`config.mk`:
```
export PLATFORM = asap7
export DESIGN_NAME = isqrt_seq
export DESIGN_NICKNAME = d
export VERILOG_FILES = /design/src/rtl/isqrt_seq.sv
export SDC_FILE = /design/constraint.sdc
export NUM_CORES = 1
export LEC_CHECK = 0
export ABC_AREA = 0
export BUFFER_PORTS_ARGS = -buffer_cell BUFx2_ASAP7_75t_R
export CORE_ASPECT_RATIO = 0.9
export CORE_MARGIN = 1.2
export CORE_UTILIZATION = 59
export CORNER = WC
export CTS_CLUSTER_SIZE = 12
export DETAILED_ROUTE_END_ITERATION = 8
export PLACE_DENSITY = 0.85
export SLEW_MARGIN = 10
export SYNTH_ARGS = -nofsm -noshare
export SYNTH_HDL_FRONTEND = slang
export SYNTH_SLANG_ARGS = --single-unit
```
`constraint.sdc`:
```
# times in ps, capacitances in fF
create_clock -name clk -period 684 [get_ports clk]
set_clock_uncertainty 5 [all_clocks]
set_input_delay 68.4 -clock clk [delete_from_list [all_inputs] [get_ports clk]]
set_output_delay 68.4 -clock clk [all_outputs]
set_load 1 [all_outputs]
```
`src/rtl/isqrt_seq.sv`:
```
`default_nettype none
// ============================================================================
// Module   : isqrt_seq
// Purpose  : Bit-exact sequential integer square root, one root bit per cycle,
//            with valid/ready handshakes on input and output.
// Revision : 1.0 - initial release
// ============================================================================
module isqrt_seq #(
    parameter  int IN_W  = 16,
    localparam int OUT_W = IN_W / 2
) (
    input  logic             clk,
    input  logic             rst,
    input  logic             ena,
    input  logic             in_valid,
    output logic             in_ready,
    input  logic [IN_W-1:0]  in_data,
    output logic             out_valid,
    input  logic             out_ready,
    output logic [OUT_W-1:0] out_root,
    output logic [OUT_W:0]   out_rem,
    output logic             busy
);

    localparam int CNT_W = (OUT_W > 1) ? $clog2(OUT_W) : 1;
    localparam logic [CNT_W-1:0] LAST_CNT = CNT_W'(OUT_W - 1);

    generate
        if ((IN_W % 2) != 0 || IN_W < 4) begin : g_bad_in_w
            $error("isqrt_seq: IN_W must be even and >= 4");
        end
    endgenerate

    typedef enum logic [1:0] {
        IDLE = 2'd0,
        CALC = 2'd1,
        DONE = 2'd2
    } state_t;

    state_t             state_q;
    logic [CNT_W-1:0]   cnt_q;
    logic [IN_W-1:0]    op_q;
    logic [OUT_W-1:0]   root_q;
    logic [OUT_W+1:0]   rem_q;
    logic [OUT_W-1:0]   out_root_q;
    logic [OUT_W:0]     out_rem_q;
    logic               out_valid_q;
    logic               busy_q;

    logic [OUT_W+1:0]   rem_sh;
    logic [OUT_W+1:0]   trial;
    logic               fits;
    logic [OUT_W+1:0]   rem_d;
    logic [OUT_W-1:0]   root_d;

    // One restoring step: bring down the next two operand bits and try 4*root+1.
    always_comb begin
        rem_sh = {rem_q[OUT_W-1:0], op_q[IN_W-1 -: 2]};
        trial  = {root_q, 2'b01};
        fits   = (rem_sh >= trial);
        rem_d  = fits ? (rem_sh - trial) : rem_sh;
        root_d = {root_q[OUT_W-2:0], fits};
    end

    always_ff @(posedge clk) begin
        if (rst) begin
            state_q     <= IDLE;
            cnt_q       <= '0;
            op_q        <= '0;
            root_q      <= '0;
            rem_q       <= '0;
            out_root_q  <= '0;
            out_rem_q   <= '0;
            out_valid_q <= 1'b0;
            busy_q      <= 1'b0;
        end else if (ena) begin
            case (state_q)
                IDLE: begin
                    if (in_valid) begin
                        op_q    <= in_data;
                        root_q  <= '0;
                        rem_q   <= '0;
                        cnt_q   <= '0;
                        busy_q  <= 1'b1;
                        state_q <= CALC;
                    end
                end
                CALC: begin
                    op_q   <= {op_q[IN_W-3:0], 2'b00};
                    root_q <= root_d;
                    rem_q  <= rem_d;
                    cnt_q  <= cnt_q + 1'b1;
                    if (cnt_q == LAST_CNT) begin
                        // The final remainder never exceeds 2*root, so its top bit is always zero.
                        out_root_q  <= root_d;
                        out_rem_q   <= rem_d[OUT_W:0];
                        out_valid_q <= 1'b1;
                        state_q     <= DONE;
                    end
                end
                DONE: begin
                    if (out_ready) begin
                        out_valid_q <= 1'b0;
                        busy_q      <= 1'b0;
                        state_q     <= IDLE;
                    end
                end
                default: begin
                    out_valid_q <= 1'b0;
                    busy_q      <= 1'b0;
                    state_q     <= IDLE;
                end
            endcase
        end
    end

    assign in_ready  = (state_q == IDLE) && ena && !rst;
    assign out_valid = out_valid_q;
    assign out_root  = out_root_q;
    assign out_rem   = out_rem_q;
    assign busy      = busy_q;

endmodule
`default_nettype wire
```
# Yosys cells after proc, flatten, opt, wreduce, memory -nomap -nowiden
# Index checks and enable logic that the tools add are counted.
# Widths: inputs -> output; s select.
[classes]
n_addsub = 2
magnitude_cmp = 1
eq_ne = 6
muxes = 18
bitwise = 2
n_reduce_logical = 10
[op_table]
columns = ["cell", "count"]
rows = [
  ["$pmux 16 s2", 1],
  ["$pmux 8 s2", 2],
  ["$mux 16", 1],
  ["$mux 8", 2],
  ["$reduce_and 4->1", 3],
  ["$ge 10x10->1", 1],
  ["$mux 9", 1],
  ["$sub 9x9->9", 1],
  ["$mux 2", 3],
  ["$ne 2x2->1 const B", 3],
  ["$pmux 1 s3", 2],
  ["$pmux 2 s3", 1],
  ["$pmux 3 s2", 1],
  ["$reduce_and 3->1", 2],
  ["$add 3x1->3 const B", 1],
  ["$eq 3x3->1 const B", 1],
  ["$mux 1", 3],
  ["$mux 3", 1],
  ["$eq 2x1->1 const B", 1],
  ["$eq 2x2->1 const B", 1],
  ["$logic_and 1x1->1", 2],
  ["$logic_not 2->1", 1],
  ["$not 1->1", 2],
  ["$reduce_bool 2->1", 1],
  ["$logic_not 1->1", 1],
]
[totals]
register_bits = 56
output_inout_bits = 20

# Logic depth before layout (Yosys ltp)
# Gate-level depths: netlist (run 1).
[logic_depth]
word_depth = 3
ltp_mapped = 10
depth_no_buf = 9

# Worst setup path before layout (run 1)
# Ideal clock, no wire load.
[synth_timing]
kind = "register to register"
startpoint = "reg op_q[14]"
endpoint = "reg rem_q[5]"
t_arrival_ps = 489.4
t_required_ps = 670.8
slack_ps = 181.3
path_stages_with_launch = 11
path_buffers = 1
cell_sequence = "DFFHQNx1 > NAND2x1 > INVx1 > FAx1 > MAJx2 > MAJx2 > XNOR2x2 > OA21x2 > XNOR2x1 > AO32x1 > BUFx3"
[synth_via]
elab_chain_len = 3
[synth_rtl]
columns = ["element", "line", "text"]
rows = [
  ["start, declared", "42", "logic [IN_W-1:0] op_q;"],
  ["start signal, assigned", "80", "op_q <= in_data;"],
  ["start signal, assigned", "89", "op_q <= {op_q[IN_W-3:0], 2'b00};"],
  ["$sub 9x9->9 or $ge 10x10->1 (tied branches)", "61, 60", ""],
  ["$mux 9 *", "61", "rem_d = fits ? (rem_sh - trial) : rem_sh;"],
  ["$pmux 8 s2 *", "77", "case (state_q)"],
  ["end signal, assigned", "91", "rem_q <= rem_d;"],
  ["end, declared", "44", "logic [OUT_W+1:0] rem_q;"],
]
# Mark *: on every way between the ends. The rest lies on a longest branch, timed or not.
# A chain may end at the register's enable or synchronous reset.

# Final worst setup path (run 1)
[layout_timing]
startpoint = "reg root_q[2]"
endpoint = "reg out_rem_q[1], in the netlist out_rem[1]"
[layout_via]
elab_chain_len = 2
[layout_rtl]
columns = ["element", "line", "text"]
rows = [
  ["start, declared", "43", "logic [OUT_W-1:0] root_q;"],
  ["start signal, assigned", "90", "root_q <= root_d;"],
  ["$ge 10x10->1", "60", "fits = (rem_sh >= trial);"],
  ["$mux 9", "61", ""],
  ["end signal, assigned", "96", "out_rem_q <= rem_d[OUT_W:0];"],
  ["end, declared", "46", "logic [OUT_W:0] out_rem_q;"],
]
# No other way between the ends.

==> results of run 1 <==
-- cells in the mapped netlist (4+ instances only) --
| library cell | number | area [µm²] |
|---|---|---|
| AOI21x1 | 5 | 0.583 |
| AO32x1 | 4 | 0.467 |
| OR3x1 | 13 | 1.14 |
| NOR2x1 | 10 | 0.875 |
| NAND2x1 | 28 | 2.45 |
| AOI211x1 | 17 | 2.97 |
| AO22x1 | 5 | 0.656 |
| XOR2x2 | 4 | 0.642 |
| XNOR2x2 | 9 | 1.44 |
| AO21x1 | 19 | 1.66 |
| DFFHQNx1 | 56 | 16.3 |
| AND2x2 | 13 | 1.14 |
| OA211x2 | 25 | 2.92 |
| INVx1 | 44 | 1.92 |
| BUFx3 | 4 | 0.350 |
| MAJx2 | 6 | 0.787 |
| OA21x2 | 12 | 1.22 |
| OAI22x1 | 11 | 1.60 |
| BUFx2 | 28 | 2.04 |
-- worst register-to-register path, stage delays in order (launching register included) --
cell      delay (ps)
DFFHQNx1         131
XOR2x1            63
INVx1             31
AO222x2           49
AND4x1           101
NOR2x2            61
OR5x1             84
NAND3x1           29
-- power groups by stage --
stage	Combinational [W]	Sequential, W	Clock (W)
after detailed placement	0.0000376	0.0000857	0
final	0.0000378	0.0000825	0.0000339
after global routing	0.0000397	0.0000828	0.0000363
after CTS	0.0000377	0.0000825	0.0000345
after floorplan	0.0000348	0.0000849	0
after global placement	0.0000372	0.0000856	0
-- layer usage --
layer | vias to the layer above | routed length, µm | global-route usage
M7 | - | 0 | 0
M6 | 0 | 0 | 0
M5 | 0 | 29 | 0.0204
M4 | 30 | 61 | 0.0224
M3 | 164 | 375 | 0.153
M2 | 1623 | 302 | 0.177
M1 | 1191 | - | -
-- registers in the layout, summed over array words and instances (netlist names) --
signal,count
state_q,2
out_valid,1
busy,1
root_q,8
op_q,16
cnt_q,3
out_rem,9
rem_q,8
out_root,8
-- placed cells by master, fill, tap and decap left out, drive strengths merged --
cell type,count
OR2,3
OAI21,3
AO222,1
XNOR2,10
OR5,2
NOR2,11
OR3,13
OA21,12
AOI211,17
AO32,4
OA22,1
AND3,3
OA211,25
AO22,5
FA,1
NAND3,1
BUF,51
AOI22,1
AO21,19
NAND2,28
AO221,2
AOI21,5
XOR2,5
DFFHQN,56
MAJ,6
OAI22,11
AND2,13
INV,45
AOI221,2
AND4,2
-- logic make-up (layout without fill, tap and decap cells) --
kind of cell | count (synthesis) | in the layout
AOI/OAI and AO/OA | 108 | 108
buffers and inverters | 80 | 96
and+or+nand+nor | 76 | 76
DFF | 56 | 56
xor gates and xnor gates | 15 | 15
adders and majority gates | 7 | 7
-- layout make-up --
class                   instances  area, µm²  area share
flip-flops and latches         56       16.3       0.342
multi-input cells             206       23.9       0.500
repair buffers                 44       3.21      0.0671
inverters                      45       1.98      0.0415
well taps                      60       1.75      0.0366
clock buffers                   7      0.642      0.0134
-- through the flow --
stage	power (W)	worst slack (ps)	hold slack, ps
global route	0.000159	97.4	11.4
floorplan	0.000120	181	76.0
CTS	0.000155	116	14.9
global placement	0.000123	142	78.3
detailed placement	0.000123	126	78.7
finish	0.000154	109	12.7
-- path summary, 6_finish.rpt --
path / end / slack [ps] / start
setup / recovery: out_rem[1] / 109 / root_q[2]
hold / removal: out_valid / 13 / ena
setup reg to reg: out_rem[1] / 109 / root_q[2]
hold reg to reg: op_q[3] / 78 / op_q[3]
==> run summary, run 1 <==
drt initial violations -> 64
period utilization -> 0.841
CORE AREA -> 73.9 µm²
post-CTS sizing -> 0
RSZ-0062 raised after global routing -> no
synthesis warning total -> 1
Placer Congestion -> 0.559
number of port buffers -> 40
# fillers -> 403
largest net degree at the start of global routing -> 31
cts hold-fix bufs -> 0
setup_tns -> 0 ps
Slew Limit Fails -> 0
worst slew pin tran -> 248 ps
CTS tree -> built
die area -> 124 µm²
clock network power share -> 0.220
ANT cells -> 0
compound-cell area share of the yosys netlist -> 0.302
Starting Density -> 0.609
crit path buf inv count -> 1
Distinct cells, synth -> 36
clock buffer depth -> 2
Clock Sinks -> 56
fin nets -> 380
P per Cell Area -> 3230 nW/µm²
Worst-Skew Late Latency -> 90 ps
Post-Place Cell Area -> 47.2 µm²
status -> finished, final reports clean
DR DRC count -> 0
logic depth of the worst path, buffers included -> 7
Final Util -> 0.647
HPWL Detailed -> 572 µm
clock slew at reported path FFs -> 79 ps
Sw Pwr -> 0.0000438 W
Routed WL per cell -> 1.84 µm
Worst EP arrival -> 634 ps
CP cell instances -> XOR2x1, INVx1, AO222x2, AND4x1, NOR2x2, OR5x1, NAND3x1
FFs w/ async S/R, synth -> 0
post-layout min period -> 575 ps
ys flop type -> DFFHQNx1
post-synthesis adder-cell area fraction -> 0.0220
Crit. End Element -> flop
critical path class -> reg2reg
final hold vios -> 0
Yosys reg bits -> 56
Chip Height -> 10.7 µm
XOR/XNOR Fraction of Synth Area -> 0.0541
Crit Path Max Fanout -> 10
WHS Path Cells -> 3
Worst setup SP type -> flop
CTS Buf Count -> 5
Worst slew margin -> 0.226
post-CTS setup buffer count -> 0
First-pass DRT Iterations -> 4
Req. time, crit path -> 743 ps
Final ANT Viol Nets -> 0
DRT Wirelength -> 768 µm
critical path's largest stage delay -> 131 ps
final setup vio count -> 0
vias in the first global route -> 2811
Sw Ratio -> 0.284
post-synthesis simple-gate area fraction -> 0.152
GRT Overall Usage -> 0.0768
GR Overflow Total -> 0
Pint -> 0.000110 W
main combinational cell family by area after synthesis -> compound AO/OA/AOI/OAI gates
max-cap viol count -> 0
VDD IR max -> 0.938 mV
P_leak -> 587 nW
Syn Area/Cell -> 0.132 µm²
fmax -> 1740 MHz
net count after synthesis -> 364
Logic pwr share -> 0.245
clock tree root buffer cell -> BUFx2
first-pass GRT wire length -> 1.26 mm
sequential area share after synthesis -> 0.363
proportion of layout cells with a drive suffix above 1 -> 0.355
Area growth syn-to-layout -> 6.15%
# rows -> 30
Design Area, Final -> 47.8 µm²
DR vias -> 3008
Die Wd -> 11.6 µm
worst reg2reg path depth -> 7
Syn Inst Count -> 342
delay-heaviest family, CP -> simple AND/OR/NAND/NOR gates
CTS H-tree lvls -> 2
I/O Pins -> 41
Vias per Instance -> 7.20
fin cells -> 418
sequential power share -> 0.535
Mapped Area -> 45.0 µm²
DP Cell Count -> 411
Hold Path Class -> in2reg
slowest cell on the critical path -> DFFHQNx1
(Power assumes the default switching activity.)
==> run 2, diff against run 1 <==
- clock period: 684 -> 540 ps (I/O delays scaled with it)
==> run summary, run 2 (synthesis gave the netlist of run 1 again) <==
area of the multi-input gates -> 23.9 µm²
Sw Pwr -> 0.0000585 W
fmax -> 1900 MHz
post-CTS sizing -> 0
CORE AREA -> 73.9 µm²
Routed WL per cell -> 1.78 µm
Seq. cell area -> 16.3 µm²
Sw Ratio -> 0.298
Req. time, crit path -> 603 ps
Logic pwr share -> 0.252
final setup vio count -> 0
Reg-to-Reg End -> out_rem[1]
commonest cells after routing, fill and taps aside -> BUFx2 (64), DFFHQNx1 (56), INVx1 (44)
status -> finished, final reports clean
worst reg2reg path depth -> 7
die area -> 124 µm²
drt initial violations -> 92
RSZ-0062 raised after global routing -> no
sequential power share -> 0.530
Worst-Skew Late Latency -> 91 ps
total power -> 0.000196 W
largest net degree at the start of global routing -> 31
Worst EP arrival -> 589 ps
First-pass DRT Iterations -> 4
Hold Path Class -> in2reg
ANT cells -> 0
Vias per Instance -> 7.11
Die Wd -> 11.6 µm
Placer Congestion -> 0.558
Min-Delay Startpoint -> out_ready
Crit. End Element -> flop
clock buffer depth -> 2
GR Overflow Total -> 0
hold path endpoint -> out_valid
# rows -> 30
GRT Overall Usage -> 0.0770
reg2reg start -> root_q[2]
HPWL Detailed -> 582 µm
proportion of layout cells with a drive suffix above 1 -> 0.386
Clock Sinks -> 56
period utilization -> 0.975
Crit Path Max Fanout -> 8
Slew Limit Fails -> 0
max-cap viol count -> 0
DRT Wirelength -> 774 µm
Starting Density -> 0.609
commonest non-fill, non-tap cell in the layout -> BUFx2
DR DRC count -> 0
Top reg by flops -> op_q
Pint -> 0.000137 W
Area growth syn-to-layout -> 9.00%
clock tree root buffer cell -> BUFx2
Worst setup SP type -> flop
CTS Buf Count -> 5
WHS Path Cells -> 4
critical path class -> reg2reg
VDD IR max -> 1.30 mV
worst slew pin tran -> 242 ps
final hold vios -> 0
clock network power share -> 0.218
CTS tree -> built
Worst slew margin -> 0.244
P per Cell Area -> 4000 nW/µm²
first-pass GRT wire length -> 1.26 mm
# fillers -> 369
Largest register FFs -> 16
R2R Setup Slk -> 14 ps
number of port buffers -> 40
vias in the first global route -> 2832
Chip Height -> 10.7 µm
Final ANT Viol Nets -> 0
setup_tns -> 0 ps
post-layout min period -> 526 ps
fin nets -> 397
I/O Pins -> 41
P_leak -> 611 nW
clock slew at reported path FFs -> 80 ps
worst setup path startpoint -> root_q[2]
CTS H-tree lvls -> 2
DR vias -> 3098
## run 2: cell types whose count changed in the layout (fill, tap and decap cells not counted)
cell / before / now
BUFx10: 1 / 0
BUFx4f: 0 / 1
INVx3: 0 / 1
BUFx2: 50 / 64
INVx5: 0 / 1
BUFx3: 0 / 2
## run 2: power groups by stage
stage                     sequential, W  combinational (W)   clock, W
final                          0.000104          0.0000494  0.0000428
after CTS                      0.000104          0.0000492  0.0000434
after detailed placement       0.000108          0.0000490          0
after global routing           0.000105          0.0000518  0.0000460
after global placement         0.000108          0.0000484          0
after floorplan                0.000107          0.0000440          0
## run 2: worst max path at each step
stage,endpoint,slack (ps),cells past startpoint
floorplan,rem_q[5],37,10
global placement,out_rem[7],43,8
detailed placement,out_rem[1],26,7
CTS,out_rem[1],10,7
global route,out_rem[1],2,7
finish,out_rem[1],14,7
## run 2: routing by layer
layer,vias up,routed length [µm],track usage
M1,1227,-,-
M2,1648,298,0.175
M3,192,370,0.152
M4,31,75,0.0221
M5,0,30,0.0262
M6,0,0,0
M7,-,0,0
## run 2: layout make-up
type,count,area share
clock buffer,6,0.00980
clock inverter,2,0.00356
tap,60,0.0356
sequential,56,0.333
multi-input combinational,206,0.487
timing repair buffer,61,0.0912
inverter,45,0.0404
## run 2: critical path, cell delays in order (launching register included)
cell	delay (ps)
DFFHQNx1	112
BUFx2	43
AO22x1	43
AO222x2	47
AND4x1	85
NOR2x2	53
OR5x1	83
NAND3x1	31
## run 2: metrics by stage
| stage | utilization | hold WS (ps) | std cells | area, µm² | setup slack (ps) |
|---|---|---|---|---|---|
| final | 0.664 | 8.14 | 436 | 49.1 | 13.5 |
| after global routing | 0.664 | 1.75 | 436 | 49.1 | 1.77 |
| after CTS | 0.661 | 1.91 | 433 | 48.9 | 10.1 |
| after detailed placement | 0.651 | 78.6 | 424 | 48.1 | 25.5 |
| after global placement | 0.651 | 78.4 | 424 | 48.1 | 43.3 |
| after floorplan | - | 71.8 | 342 | 45.0 | 37.3 |
## run 2: what timing repair did
item,CTS,global route
endpoints found under the hold margin,1,2
endpoints found under the setup margin,0,1
setup buffers,0,1
hold buffers,1,2
==> run 3, diff against run 2 <==
- SETUP_SLACK_MARGIN: not set -> 50.0
==> run summary, run 3 (synthesis gave the netlist of run 1 again) <==
vias in the first global route -> 2809
Worst slew margin -> 0.217
Largest register FFs -> 16
DR vias -> 3111
clock slew at reported path FFs -> 81 ps
CTS tree -> built
Worst EP arrival -> 550 ps
DR DRC count -> 0
Hold Path Class -> in2reg
clock buffer depth -> 2
max-cap viol count -> 0
RSZ-0062 raised after global routing -> yes
Starting Density -> 0.609
Die Wd -> 11.6 µm
first-pass GRT wire length -> 1.27 mm
critical path's largest stage delay -> 114 ps
WHS -> 8.91 ps
ANT cells -> 0
clock tree root buffer cell -> BUFx2
Design Area, Final -> 50.3 µm²
Chip Height -> 10.7 µm
I/O Pins -> 41
GR Overflow Total -> 0
commonest non-fill, non-tap cell in the layout -> BUFx2
drt initial violations -> 78
# fillers -> 375
number of port buffers -> 40
Routed WL per cell -> 1.79 µm
VDD IR max -> 1.45 mV
worst reg2reg path depth -> 8
Placer Congestion -> 0.562
Area growth syn-to-layout -> 11.6%
Clock Sinks -> 56
pre-CTS WS -> 28.3 ps
Req. time, crit path -> 602 ps
Slew Limit Fails -> 0
Top reg by flops -> op_q
Worst setup SP type -> flop
critical path class -> reg2reg
GRT Overall Usage -> 0.0780
P per Cell Area -> 4170 nW/µm²
Final ANT Viol Nets -> 0
Worst-Skew Late Latency -> 91 ps
worst slew pin tran -> 251 ps
DRT Wirelength -> 798 µm
Crit. End Element -> flop
final setup vio count -> 0
die area -> 124 µm²
CTS Buf Count -> 5
largest net degree at the start of global routing -> 31
fmax -> 2050 MHz
final hold vios -> 0
WHS Path Cells -> 4
Final Util -> 0.680
HPWL Detailed -> 586 µm
Post-Place Cell Area -> 48.1 µm²
area of the multi-input gates -> 23.9 µm²
CORE AREA -> 73.9 µm²
Crit Path Max Fanout -> 10
P_leak -> 638 nW
# rows -> 30
fin nets -> 408
final worst slack -> 51.5 ps
status -> finished, final reports clean
post-layout min period -> 488 ps
CTS H-tree lvls -> 2
Vias per Instance -> 6.96
Seq. cell area -> 16.3 µm²
setup_tns -> 0 ps
slowest cell on the critical path -> DFFHQNx1
CP cell instances -> INVx1, OA211x2, AO221x1, OA22x2, NOR2x2, BUFx2, XNOR2x2, OAI22x1
commonest cells after routing, fill and taps aside -> BUFx2 (72), DFFHQNx1 (56), INVx1 (41)
period utilization -> 0.905
First-pass DRT Iterations -> 4
proportion of layout cells with a drive suffix above 1 -> 0.413
==> run 3: changes by cell type in the layout (fill, tap and decap cells not counted), sizes merged <==
cell | previous run | this run
BUF | 67 | 79
INV | 47 | 46
==> run 3: stage by stage <==
step | power (W) | cells
floorplan | 0.000151 | 342
global placement | 0.000157 | 423
detailed placement | 0.000157 | 423
CTS | 0.000206 | 439
global route | 0.000216 | 447
finish | 0.000210 | 447
==> run 3: layer usage <==
metal / wire (µm) / up-vias / track usage
M7: 0 / - / 0
M5: 36 / 0 / 0.0224
M4: 65 / 33 / 0.0228
M2: 304 / 1657 / 0.176
M6: 0 / 0 / 0
M3: 391 / 173 / 0.158
M1: - / 1248 / -
==> run 3: worst max-delay path, delay by kind of cell, from the launching register on <==
family                    cells  cell delay (ps)
xor gates and xnor gates      1               57
AOI/OAI and AO/OA             4              188
buffers and inverters         2               69
DFF                           1              114
and+or+nand+nor               1               28
==> run 3: final timing paths <==
| kind | to | slack (ps) | start |
|---|---|---|---|
| max | rem_q[0] | 52 | rem_q[6] |
| min | op_q[15] | 9 | in_data[15] |
| max reg2reg | rem_q[0] | 52 | rem_q[6] |
| min reg2reg | op_q[7] | 76 | op_q[7] |
==> run 3: timing repair <==
action                                  in CTS  in global routing
pin swaps                                    1                  7
setup buffers                                8                  5
resized for setup                            2                  4
hold endpoints to repair                     0                  3
endpoints found under the setup margin      18                  9
hold buffers                                 0                  3
==> run 3: power breakdown <==
part           internal (W)  leakage [nW]  switching (W)  total [W]
sequential         0.000101           145     0.00000273   0.000104
combinational     0.0000272           478      0.0000260  0.0000537
clock             0.0000210          15.0      0.0000312  0.0000522
total              0.000149           638      0.0000600   0.000210
==> run 3: cell type report <==
class,instances,area share
Multi-Input combinational cell,206,0.476
Timing Repair Buffer,72,0.107
Clock inverter,1,0.00203
Clock buffer,7,0.0154
Sequential cell,56,0.325
Inverter,45,0.0403
Tap cell,60,0.0348
